**config.mk**
```make
export PLATFORM = ihp-sg13g2
export DESIGN_NAME = da_filter_seq
export DESIGN_NICKNAME = d
export VERILOG_FILES = /design/src/rtl/da_filter_seq.sv
export SDC_FILE = /design/constraint.sdc
export NUM_CORES = 1
export LEC_CHECK = 0
export BUFFER_PORTS_ARGS = -buffer_cell sg13g2_buf_2
export CORE_AREA = 35 35 98 101
export DETAILED_ROUTE_END_ITERATION = 10
export DIE_AREA = 0 0 133 136
export MAX_ROUTING_LAYER = Metal4
export PLACE_DENSITY = 0.49
export SETUP_SLACK_MARGIN = 0.15
export SYNTH_ARGS = -nofsm -noshare
export SYNTH_HDL_FRONTEND = slang
export SYNTH_SLANG_ARGS = --single-unit
```
**constraint.sdc**
```tcl
create_clock -name clk -period 0.95 [get_ports clk]
set_clock_uncertainty 0.15 [all_clocks]
set_input_delay 0.095 -clock clk [delete_from_list [all_inputs] [get_ports clk]]
set_output_delay 0.095 -clock clk [all_outputs]
set_load 0.05 [all_outputs]
```
**src/rtl/da_filter_seq.sv**
```systemverilog
// Control sequencer for the bit-serial distributed-arithmetic FIR datapath.
// Accepts a sample, runs DATA_W bit-cycles of shift/accumulate, then presents the result.
module da_filter_seq #(
  parameter int unsigned DATA_W = 20,
  parameter int unsigned CNT_W  = $clog2(DATA_W)
) (
  input  logic             clk,
  input  logic             rst_n,
  input  logic             in_valid,
  output logic             in_ready,
  input  logic             abort,
  output logic             load_we,
  output logic             tap_we,
  output logic             shift_en,
  output logic             acc_clr,
  output logic             acc_en,
  output logic             acc_sub,
  output logic [CNT_W-1:0] bit_idx,
  output logic             out_we,
  output logic             out_valid,
  input  logic             out_ready,
  output logic             busy
);

  typedef enum logic [2:0] {
    StIdle,
    StLoad,
    StCalc,
    StCapt,
    StHold
  } state_e;

  localparam logic [CNT_W-1:0] LastIdx = CNT_W'(DATA_W - 1);

  state_e           state_q, state_d;
  logic [CNT_W-1:0] bit_idx_q, bit_idx_d;

  always_ff @(posedge clk or negedge rst_n) begin
    if (!rst_n) begin
      state_q   <= StIdle;
      bit_idx_q <= '0;
    end else begin
      state_q   <= state_d;
      bit_idx_q <= bit_idx_d;
    end
  end

  always_comb begin
    state_d   = state_q;
    bit_idx_d = bit_idx_q;
    in_ready  = 1'b0;
    load_we   = 1'b0;
    tap_we    = 1'b0;
    shift_en  = 1'b0;
    acc_clr   = 1'b0;
    acc_en    = 1'b0;
    acc_sub   = 1'b0;
    out_we    = 1'b0;
    out_valid = 1'b0;

    case (state_q)
      StIdle: begin
        in_ready  = 1'b1;
        bit_idx_d = '0;
        if (in_valid) state_d = StLoad;
      end
      StLoad: begin
        load_we   = 1'b1;
        tap_we    = 1'b1;
        acc_clr   = 1'b1;
        bit_idx_d = '0;
        state_d   = abort ? StIdle : StCalc;
      end
      StCalc: begin
        if (abort) begin
          acc_clr   = 1'b1;
          bit_idx_d = '0;
          state_d   = StIdle;
        end else begin
          shift_en = 1'b1;
          acc_en   = 1'b1;
          // The MSB carries negative weight in two's complement.
          acc_sub  = (bit_idx_q == LastIdx);
          if (bit_idx_q == LastIdx) begin
            bit_idx_d = '0;
            state_d   = StCapt;
          end else begin
            bit_idx_d = bit_idx_q + CNT_W'(1);
          end
        end
      end
      StCapt: begin
        if (abort) begin
          acc_clr = 1'b1;
          state_d = StIdle;
        end else begin
          out_we  = 1'b1;
          state_d = StHold;
        end
        bit_idx_d = '0;
      end
      StHold: begin
        out_valid = 1'b1;
        in_ready  = out_ready;
        if (out_ready) state_d = in_valid ? StLoad : StIdle;
      end
      default: begin
        state_d   = StIdle;
        bit_idx_d = '0;
      end
    endcase
  end

  assign bit_idx = bit_idx_q;
  assign busy    = (state_q != StIdle);

endmodule

```
**Word level (Yosys, flattened, before mapping)**

Index checks and enable logic that the tools add are counted.

- Flip-flop bits (word level): 8
- Latch bits: 0
- Bits in writable memories: 0
- Bits in read-only memories: 0
- Input bits: 5
- Output and inout port bits: 15
- Memories: 0

- Add/sub/neg operators: 1
- Multipliers: 0
- Divide/modulo/power cells: 0
- Order comparisons: 0
- Equal/unequal tests: 8
- Shift operators: 0
- Multiplexer cells: 21
- Bitwise operators: 0
- Reduce and logical (&&, ||, !) cells: 4

Operators with widths:

| cell | number |
|---|---|
| 3-bit two-way mux | 5 |
| 3-bit case mux with 5 select lines | 1 |
| 5-bit two-way mux | 2 |
| 5-bit case mux with 2 select lines | 1 |
| 1-bit two-way mux | 9 |
| 3-bit by 2-bit equality test with 1-bit output (second input constant) | 2 |
| 5-bit by 1-bit adder with 5-bit output (second input constant) | 1 |
| 5-bit equality test (second input constant) | 1 |
| 2-bit inequality test (second input constant) | 2 |
| 1-bit case mux with 2 select lines | 2 |
| 3-bit by 1-bit equality test with 1-bit output (second input constant) | 1 |
| 3-bit equality test (second input constant) | 1 |
| 3-bit zero test | 1 |
| 3-bit inequality test (second input constant) | 1 |
| 3-bit AND reduction | 1 |
| 3-bit nonzero test | 1 |
| 2-bit two-way mux | 1 |
| 2-bit OR reduction | 1 |

**Longest topological paths before layout**

Gate-level depths: netlist (run 1).

- Depth in word-level cells: 4
- Mapped depth: 6

**Least setup slack after synthesis (run 1)**

Ideal clock, no wire load.

- Kind: register to register
- From: register bit_idx_q[0] (netlist: bit_idx[0])
- To: register state_q[0]
- Library setup time: 0.121 ns
- Arrival: 1.029 ns
- Setup slack: -0.350 ns
- Cell stages (with the launch flop): 5
- Path buffers: 0
- Cells stage by stage: dfrbpq_1 -> and2_2 -> nand2b_2 -> nor3_2 -> a21o_1

- Longest elaborated chain between the ends: 3

Ends and longest elaborated chain:

| element | line | source |
|---|---|---|
| from (decl) | 36 | `logic [CNT_W-1:0] bit_idx_q, bit_idx_d;` |
| from (signal assigned) | 44 | `bit_idx_q <= bit_idx_d;` |
| 5-bit equality test | 84 | `if (bit_idx_q == LastIdx) begin` |
| 3-bit inequality test (no source line) | - |  |
| 3-bit AND reduction (no source line) | - |  |
| to (signal assigned) | 40 | `state_q <= StIdle;` |
| to (signal assigned) | 43 | `state_q <= state_d;` |
| to (decl) | 35 | `state_e state_q, state_d;` |

No other way between the ends.
A chain may end at the register's enable or synchronous reset.

**Final worst setup path (run 1)**

- From: register state_q[2]
- To: output port acc_sub

- Longest elaborated chain between the ends: 2

Ends and longest elaborated chain:

| element | line | source |
|---|---|---|
| 3-bit by 2-bit equality test with 1-bit output | 61 | `case (state_q)` |
| 1-bit two-way mux | 61 |  |
| to (decl) | 17 | `output logic acc_sub,` |

No other way between the ends.

==> results.toml, run 1 <==
[clock_network]
clockRootBuffer = "buf_2"
cts_sinks = 8
cts_max_path_buffers = 2
cts_tree = "built"
h-tree-depth = 1
cts_made_buffers = 3
clkSlewWorstSetupHoldPaths_ns = 0.05
clkLatencyLatePin_ns = 0.16

[floorplanning]
die_w_um = 133
core_mm2 = 0.00380
nWellTaps = 0
start_util = 0.222
dieArea_mm2 = 0.0181
ios = 20
die_h_um = 136
rows = 16

[power]
ir_drop_uv = 4570
power_mw = 1.48
power-per-cell-area_mw_per_mm2 = 809
leakage_nw = 146

[hold_path]
hold_depth = 3
hold_class = "in -> reg"

[finish]
nets = 114
drive_gt1_frac = 0.611
layout_common_cells = "buf_8, buf_2, buf_1"
area_growth_pct = 117
layout_commonest_cell = "buf_8"
final_util = 0.482
antennaDiodeCount = 0

[critical_path]
endpoint_kind = "output pin"
r2r_cells = 9
crit_type = "reg -> out"
cp_slowest_stage_delay_ns = 0.19
worstSetupStartpointType = "register"
critPathSlowestCell = "dfrbpq_2"
worstPathMaxFanout = 3
crit_arrival_ns = 0.89
worstPathRequired_ns = 0.70
path_cells = "nor2_2, nand3b_1, nand2b_2, nor3_2, buf_8"

[run]
drv_cap = 0

[synth]
yosysTopAreaCell = "dfrbpq_1"
yosysUniqueCellTypes = 24
synth_area_leaders = "dfrbpq_1, o21ai_1, a21o_1"
synth-seq-cells = 8
syn_nets = 61
netlist_area_um2 = 846
ys_warn_count = 1
postSynthAreaPerCell_um2 = 15.1
synth-seq-area-share = 0.464
netlist.area_leader.share = 0.464
synth_cells = 56

[placement]
place.gp.congestion = 0.655
placement.io_buffers = 19

[status]
violations = "negative setup slack"
status = "finished with violations"

[detailed_routing]
wl_per_cell_um = 26.0
first_pass_iters = 3
wl_metal3_mm = 1.35
avgViaCountPerCell = 4.81
drc = 0
num_vias = 519
wl_metal4_um = 0
wl_mm = 2.81
wl_metal2_mm = 1.46
detail-route-antenna-nets = 0
drt_iter0_drc = 8

[sta]
drv_fanout = 0
period_needed_ns = 1.13
max_freq_mhz = 884
worst-slew-pin-transition_ns = 0.128
setup_viol = 16
fin_ws_ns = -0.181
min_period_over_period = 1.19
rsz0062_at_grt = "true"
hold_viol = 0
drv_slew = 0
slew_headroom = 0.949

[grt]
antenna_found_initial = 0
grt_overflow = 0
grt_max_degree = 9
grt_pass1_vias = 556
grt_pass1_wl_mm = 4.00
grtUsageTotal = 0.0292
==> where the power goes <==
group          switching, mW  total, mW  internal [mW]
Clock                 0.0789      0.153         0.0743
Sequential            0.0164      0.521          0.505
Combinational          0.359      0.810          0.451
Total                  0.454       1.48           1.03
==> registers in the layout (all words and copies together) (netlist names) <==
| signal | cells |
|---|---|
| bit_idx | 5 |
| state_q | 3 |
==> path summary, 6_finish.rpt <==
check	slack, ns	endpoint	from
max in group asynchronous	0.57	state_q[0]	rst_n
setup / recovery	-0.18	acc_sub	state_q[2]
hold reg to reg	0.19	bit_idx[3]	bit_idx[3]
hold / removal	0.02	state_q[2]	out_ready
min in group asynchronous	0.05	bit_idx[3]	rst_n
setup reg to reg	-0.15	bit_idx[3]	state_q[2]
==> cell usage after synthesis <==
master,instances
a21o_1,3
a21oi_1,2
a22oi_1,1
and2_1,2
and2_2,1
and3_1,1
buf_1,2
buf_2,1
buf_4,1
dfrbpq_1,8
inv_1,4
nand2_1,4
nand2b_1,3
nand2b_2,1
nand3_1,1
nand3b_1,1
nor2_1,4
nor2_2,2
nor2b_1,2
nor3_2,1
nor4_1,1
o21ai_1,8
or2_1,1
xor2_1,1
==> cell families after synthesis <==
logic type / synth area share
compound gates: 0.165
simple gates: 0.283
xor+xnor: 0.0172
buf+inv: 0.0708
flops: 0.464
==> critical path, delay by kind of cell, from the launching register on <==
family                 cells  cell delay, ns
DFF                        1            0.19
buffers and inverters      1            0.12
and+or+nand+nor            4            0.41
==> what timing repair did <==
action | CTS | global route
hold endpoints to repair | 1 | 0
setup endpoints to repair | 22 | 23
pin swaps | 6 | 8
hold buffers | 1 | 0
setup buffers | 12 | 7
gates resized for setup | 54 | 19
gates cloned | 0 | 0
==> final cells by class <==
cell class	instances	area, um^2
fill	229	1970
timing repair buffer	52	918
multi-input combinational	40	441
sequential	8	406
clock buffer	4	34.5
inverter	4	34.5
==> metrics by stage <==
| step | setup TNS (ns) | cell area, um^2 | hold WS, ns | worst slack (ns) | std cells |
|---|---|---|---|---|---|
| final | -1.72 | 1830 | 0.0206 | -0.181 | 108 |
| after global routing | -2.57 | 1830 | 0.0164 | -0.251 | 108 |
| after CTS | -1.70 | 1600 | 0.0159 | -0.188 | 101 |
| after detailed placement | -0.0528 | 1100 | 0.141 | -0.0265 | 84 |
| after global placement | -0.0283 | 1100 | 0.141 | -0.0160 | 84 |
| after floorplan | -0.835 | 880 | 0.0420 | -0.290 | 56 |
==> metal layers <==
layer,vias to the layer above,track usage,share of wire
Metal1,295,-,-
Metal2,224,0.0431,0.52
Metal3,0,0.0410,0.48
Metal4,0,0,0
Metal5,-,-,0
Note: power is estimated with default switching activity, not from simulation.
==> inputs of run 2 (changes only) <==
--- a/config.mk
+++ b/config.mk
@@ -10,8 +10,9 @@
 export DETAILED_ROUTE_END_ITERATION = 10
 export DIE_AREA = 0 0 133 136
 export MAX_ROUTING_LAYER = Metal4
-export PLACE_DENSITY = 0.49
+export PLACE_DENSITY = 0.42
 export SETUP_SLACK_MARGIN = 0.15
+export SKIP_CTS_REPAIR_TIMING = 1
 export SYNTH_ARGS = -nofsm -noshare
 export SYNTH_HDL_FRONTEND = slang
 export SYNTH_SLANG_ARGS = --single-unit
==> run 2 against run 1 <==
Critical endpoint unchanged. Core utilization decreased by 8.7 points. Wire length decreased by 14%. Cell area decreased by 18%. Largest cell class unchanged. The flow still finishes with violations (negative setup slack). Non-clock buffer count decreased by 5. Hold slack improved by 0.028 ns. Global-route usage decreased by 0.55 points. Worst setup slack got worse by 0.034 ns. Total power decreased by 13%.
==> results.toml, run 2 (synthesis gave the netlist of run 1 again) <==
[finish]
area_growth_pct = 77.7
final_util = 0.395
layout_common_cells = "buf_1, buf_8, buf_2"
antennaDiodeCount = 0
fillers = 246
layout_commonest_cell = "buf_1"
nets = 109
largest_reg_flops = 5
drive_gt1_frac = 0.495

[sta]
setup_viol = 16
min_period_over_period = 1.23
period_needed_ns = 1.16
hold_viol = 0
drv_fanout = 0
rsz0062_at_grt = "true"
max_freq_mhz = 859
slew_headroom = 0.950
fin_ws_ns = -0.215
finalSetupTns_ns = -1.65
worst-slew-pin-transition_ns = 0.127
drv_slew = 0

[clock_network]
h-tree-depth = 1
cts_made_buffers = 3
clkSlewWorstSetupHoldPaths_ns = 0.06
cts_tree = "built"
clkLatencyLatePin_ns = 0.16
clockRootBuffer = "buf_2"
cts_max_path_buffers = 2
cts_sinks = 8

[floorplanning]
rows = 16
die_h_um = 136
core_mm2 = 0.00380
start_util = 0.222
die_w_um = 133
nWellTaps = 0
dieArea_mm2 = 0.0181
ios = 20

[critical_path]
cp_top_family = "simple AND/OR/NAND/NOR gates"
r2r_start = "state_q[2]"
worstPathMaxFanout = 3
worstSetupStartpointType = "register"
path_cells = "nor2_2, nand3b_1, nand2b_2, nor3_2, buf_8"
cp_slowest_stage_delay_ns = 0.20
endpoint_kind = "output pin"
worst-path-buf-inv = 1
crit_type = "reg -> out"
critPathSlowestCell = "dfrbpq_2"
crit_arrival_ns = 0.92
r2r_cells = 7
worstPathRequired_ns = 0.70
regToRegEndpoint = "bit_idx[1]"
r2r_slack_ns = -0.16

[detailed_routing]
first_pass_iters = 3
wl_per_cell_um = 23.4
wl_metal4_um = 25
wl_metal3_mm = 1.22
drc = 0
num_vias = 523
detail-route-antenna-nets = 0
drt_iter0_drc = 20
wl_mm = 2.41
wl_metal2_mm = 1.16
avgViaCountPerCell = 5.08

[placement]
place.gp.congestion = 0.625
post-dp-hpwl_mm = 1.84
preCtsSetupSlack_ns = -0.0413
placement.io_buffers = 19

[grt]
grt_pass1_vias = 492
grt_pass1_wl_mm = 3.15
antenna_found_initial = 0
grt_overflow = 0
grtUsageTotal = 0.0237
grt_max_degree = 9

[power]
leakage_nw = 158
power-per-cell-area_mw_per_mm2 = 856
ir_drop_uv = 11200

[run]
drv_cap = 0

[status]
violations = "negative setup slack"
status = "finished with violations"

[hold_path]
hold_class = "in -> async"
==> run 2: changes by cell type in the layout (fill, tap and decap cells not counted) <==
cell	delta
buf_8	-5
buf_2	-4
inv_8	-1
nor2_1	+1
buf_1	+7
a21oi_1	+1
buf_16	-5
buf_4	+2
nor2_2	-1
a21oi_2	-1
nor4_2	-1
nor4_1	+1
inv_2	+1
==> run 2: area by class of cell <==
class	count	area, um^2	share of cell area
Clock buffer	4	34.5	0.0229
Multi-Input combinational cell	40	421	0.280
Sequential cell	8	406	0.271
Timing Repair Buffer	47	617	0.411
Inverter	4	23.6	0.0157
==> run 2: layer usage <==
metal   GRT usage  part of all wire  vias up
Metal2     0.0350              0.48      231
Metal3     0.0332              0.51        8
Metal5          -                 0        -
Metal4          0             0.010        0
Metal1          -                 -      284
==> run 2: where the power goes <==
group          total (mW)  switching (mW)  internal [mW]
clock               0.156          0.0812         0.0744
sequential          0.521          0.0165          0.504
combinational       0.609           0.305          0.304
total                1.29           0.403          0.883
==> run 2: worst register-to-register path: stages, from the launching register on <==
cell,delay (ns)
dfrbpq_2,0.20
nor2_2,0.05
nand3b_1,0.11
buf_1,0.11
buf_8,0.08
buf_1,0.07
nor4_1,0.13
nand2b_1,0.09
==> run 2: stage by stage <==
step	cells	power (mW)	hold slack (ns)	instance area, um^2
finish	103	1.29	0.0488	1500
global route	103	1.34	0.0534	1500
CTS	91	1.10	-0.0215	1140
detailed placement	87	0.945	0.146	1110
global placement	87	0.945	0.150	1110
floorplan	56	0.823	0.0420	880
==> run 2: how the worst max path moves through the flow <==
stage	cells after the start	endpoint	startpoint
after floorplan	6	state_q[0]	state_q[2]
after global placement	6	bit_idx[1]	abort
after detailed placement	5	bit_idx[1]	state_q[2]
after CTS	5	acc_sub	state_q[2]
after global routing	5	acc_sub	state_q[2]
final	5	acc_sub	state_q[2]
==> inputs of run 3 (changes only) <==
--- a/config.mk
+++ b/config.mk
@@ -6,11 +6,13 @@
 export NUM_CORES = 1
 export LEC_CHECK = 0
 export BUFFER_PORTS_ARGS = -buffer_cell sg13g2_buf_2
+export CAP_MARGIN = 20
 export CORE_AREA = 35 35 98 101
 export DETAILED_ROUTE_END_ITERATION = 10
 export DIE_AREA = 0 0 133 136
 export MAX_ROUTING_LAYER = Metal4
 export PLACE_DENSITY = 0.42
+export RECOVER_POWER = 50
 export SETUP_SLACK_MARGIN = 0.15
 export SKIP_CTS_REPAIR_TIMING = 1
 export SYNTH_ARGS = -nofsm -noshare
==> run 3 against run 2 <==
The flow still finishes with violations (negative setup slack). Count of clock-buffer cells in the layout is the same. Wire length shrank 0.21%. Final cell count is the same. Hold slack is essentially flat. Critical endpoint unchanged. Largest power group unchanged. Sequential power is essentially flat. Highest routed layer unchanged. Cell area shrank 0.12%. Die area is the same. First-iteration DRC count is the same. Worst setup slack is essentially flat. Sequential share of layout area is essentially flat. Critical path depth is the same.
==> results.toml, run 3 (synthesis gave the netlist of run 1 again) <==
[grt]
grt_pass1_wl_mm = 3.15
metal3_usage = 0.0332
top_usage_layer = "Metal2"
grt_max_degree = 9
antenna_found_initial = 0
grtUsageTotal = 0.0237
grt_pass1_vias = 492
grt_overflow = 0
use_metal2 = 0.0350
grt.metal4_usage = 0

[critical_path]
path_cells = "nor2_2, nand3b_1, nand2b_2, nor3_2, buf_8"
worstPathRequired_ns = 0.70
cp_slowest_stage_delay_ns = 0.20
crit_type = "reg -> out"
worstSetupStartpointType = "register"
endpoint_kind = "output pin"
crit_arrival_ns = 0.92
critPathSlowestCell = "dfrbpq_2"
worstPathMaxFanout = 3

[finish]
largest_reg_flops = 5
layout_commonest_cell = "buf_1"
fillers = 247
drive_gt1_frac = 0.485
area_growth_pct = 77.5
final_util = 0.395
antennaDiodeCount = 0
instances_no_fill = 103
layout_common_cells = "buf_1, buf_8, buf_2"
nets = 109

[run]
drv_cap = 0

[hold_path]
hold_class = "in -> reg"

[detailed_routing]
avgViaCountPerCell = 5.08
num_vias = 523
wl_mm = 2.40
wl_per_cell_um = 23.3
detail-route-antenna-nets = 0
drt_iter0_drc = 20
first_pass_iters = 3
drc = 0

[floorplanning]
start_util = 0.222
die_w_um = 133
rows = 16
dieArea_mm2 = 0.0181
core_mm2 = 0.00380
die_h_um = 136
nWellTaps = 0
ios = 20

[power]
ir_drop_uv = 11200
leakage_nw = 157
power-per-cell-area_mw_per_mm2 = 856

[sta]
min_period_over_period = 1.23
period_needed_ns = 1.16
worst-slew-pin-transition_ns = 0.243
drv_fanout = 0
setup_viol = 16
max_freq_mhz = 859
fin_ws_ns = -0.215
drv_slew = 0
slew_headroom = 0.903
rsz0062_at_grt = "true"
hold_viol = 0
hold_ws_ns = 0.0488

[clock_network]
cts_max_path_buffers = 2
clkSlewWorstSetupHoldPaths_ns = 0.06
cts_tree = "built"
cts_made_buffers = 3
h-tree-depth = 1
clockRootBuffer = "buf_2"
clkLatencyLatePin_ns = 0.16
cts_sinks = 8

[status]
status = "finished with violations"
violations = "negative setup slack"

[placement]
dpl.cell_count = 87
placement.io_buffers = 19
preCtsSetupSlack_ns = -0.0413
post-dp-hpwl_mm = 1.84
place.gp.congestion = 0.625
[run 3: per-stage QoR]
step | TNS (ns) | area [um^2] | power (mW)
after detailed placement | -0.115 | 1110 | 0.945
after CTS | -1.47 | 1140 | 1.10
after floorplan | -0.835 | 880 | 0.823
after global placement | -0.0737 | 1110 | 0.945
after global routing | -2.67 | 1500 | 1.34
final | -1.65 | 1500 | 1.29
[run 3: worst paths after layout]
check | slack (ns) | to | from | cells after the start
max in group asynchronous | 0.47 | bit_idx[0] | rst_n | 1
worst max-delay path | -0.21 | acc_sub | state_q[2] | 5
worst min-delay path | 0.05 | state_q[1] | abort | 4
min in group asynchronous | 0.16 | bit_idx[4] | rst_n | 1
worst min register to register | 0.17 | bit_idx[3] | bit_idx[3] | 2
worst max register to register | -0.16 | bit_idx[1] | state_q[2] | 7
[run 3: routing by layer]
layer   vias up  wire length (um)  part of all wire
Metal1      284                 -                 -
Metal3        8              1220              0.51
Metal5        -                 0                 0
Metal2      231              1160              0.48
Metal4        0                25             0.010
[run 3: worst max-delay path: cells and delay by family (launching register included)]
kind                   cells  cell delay, ns
buffers and inverters      1            0.12
flip-flops                 1            0.20
AND/OR/NAND/NOR            4            0.44
[run 3: cell type report]
cell class	instances	area [um^2]	share of cell area
timing repair buffer	47	615	0.410
clock buffer	4	34.5	0.0230
inverter	4	23.6	0.0157
sequential	8	406	0.271
multi-input combinational	40	421	0.281
[run 3: power breakdown]
group	switching, mW	total, mW	internal (mW)
sequential	0.0165	0.521	0.504
combinational	0.305	0.609	0.304
clock	0.0812	0.156	0.0744
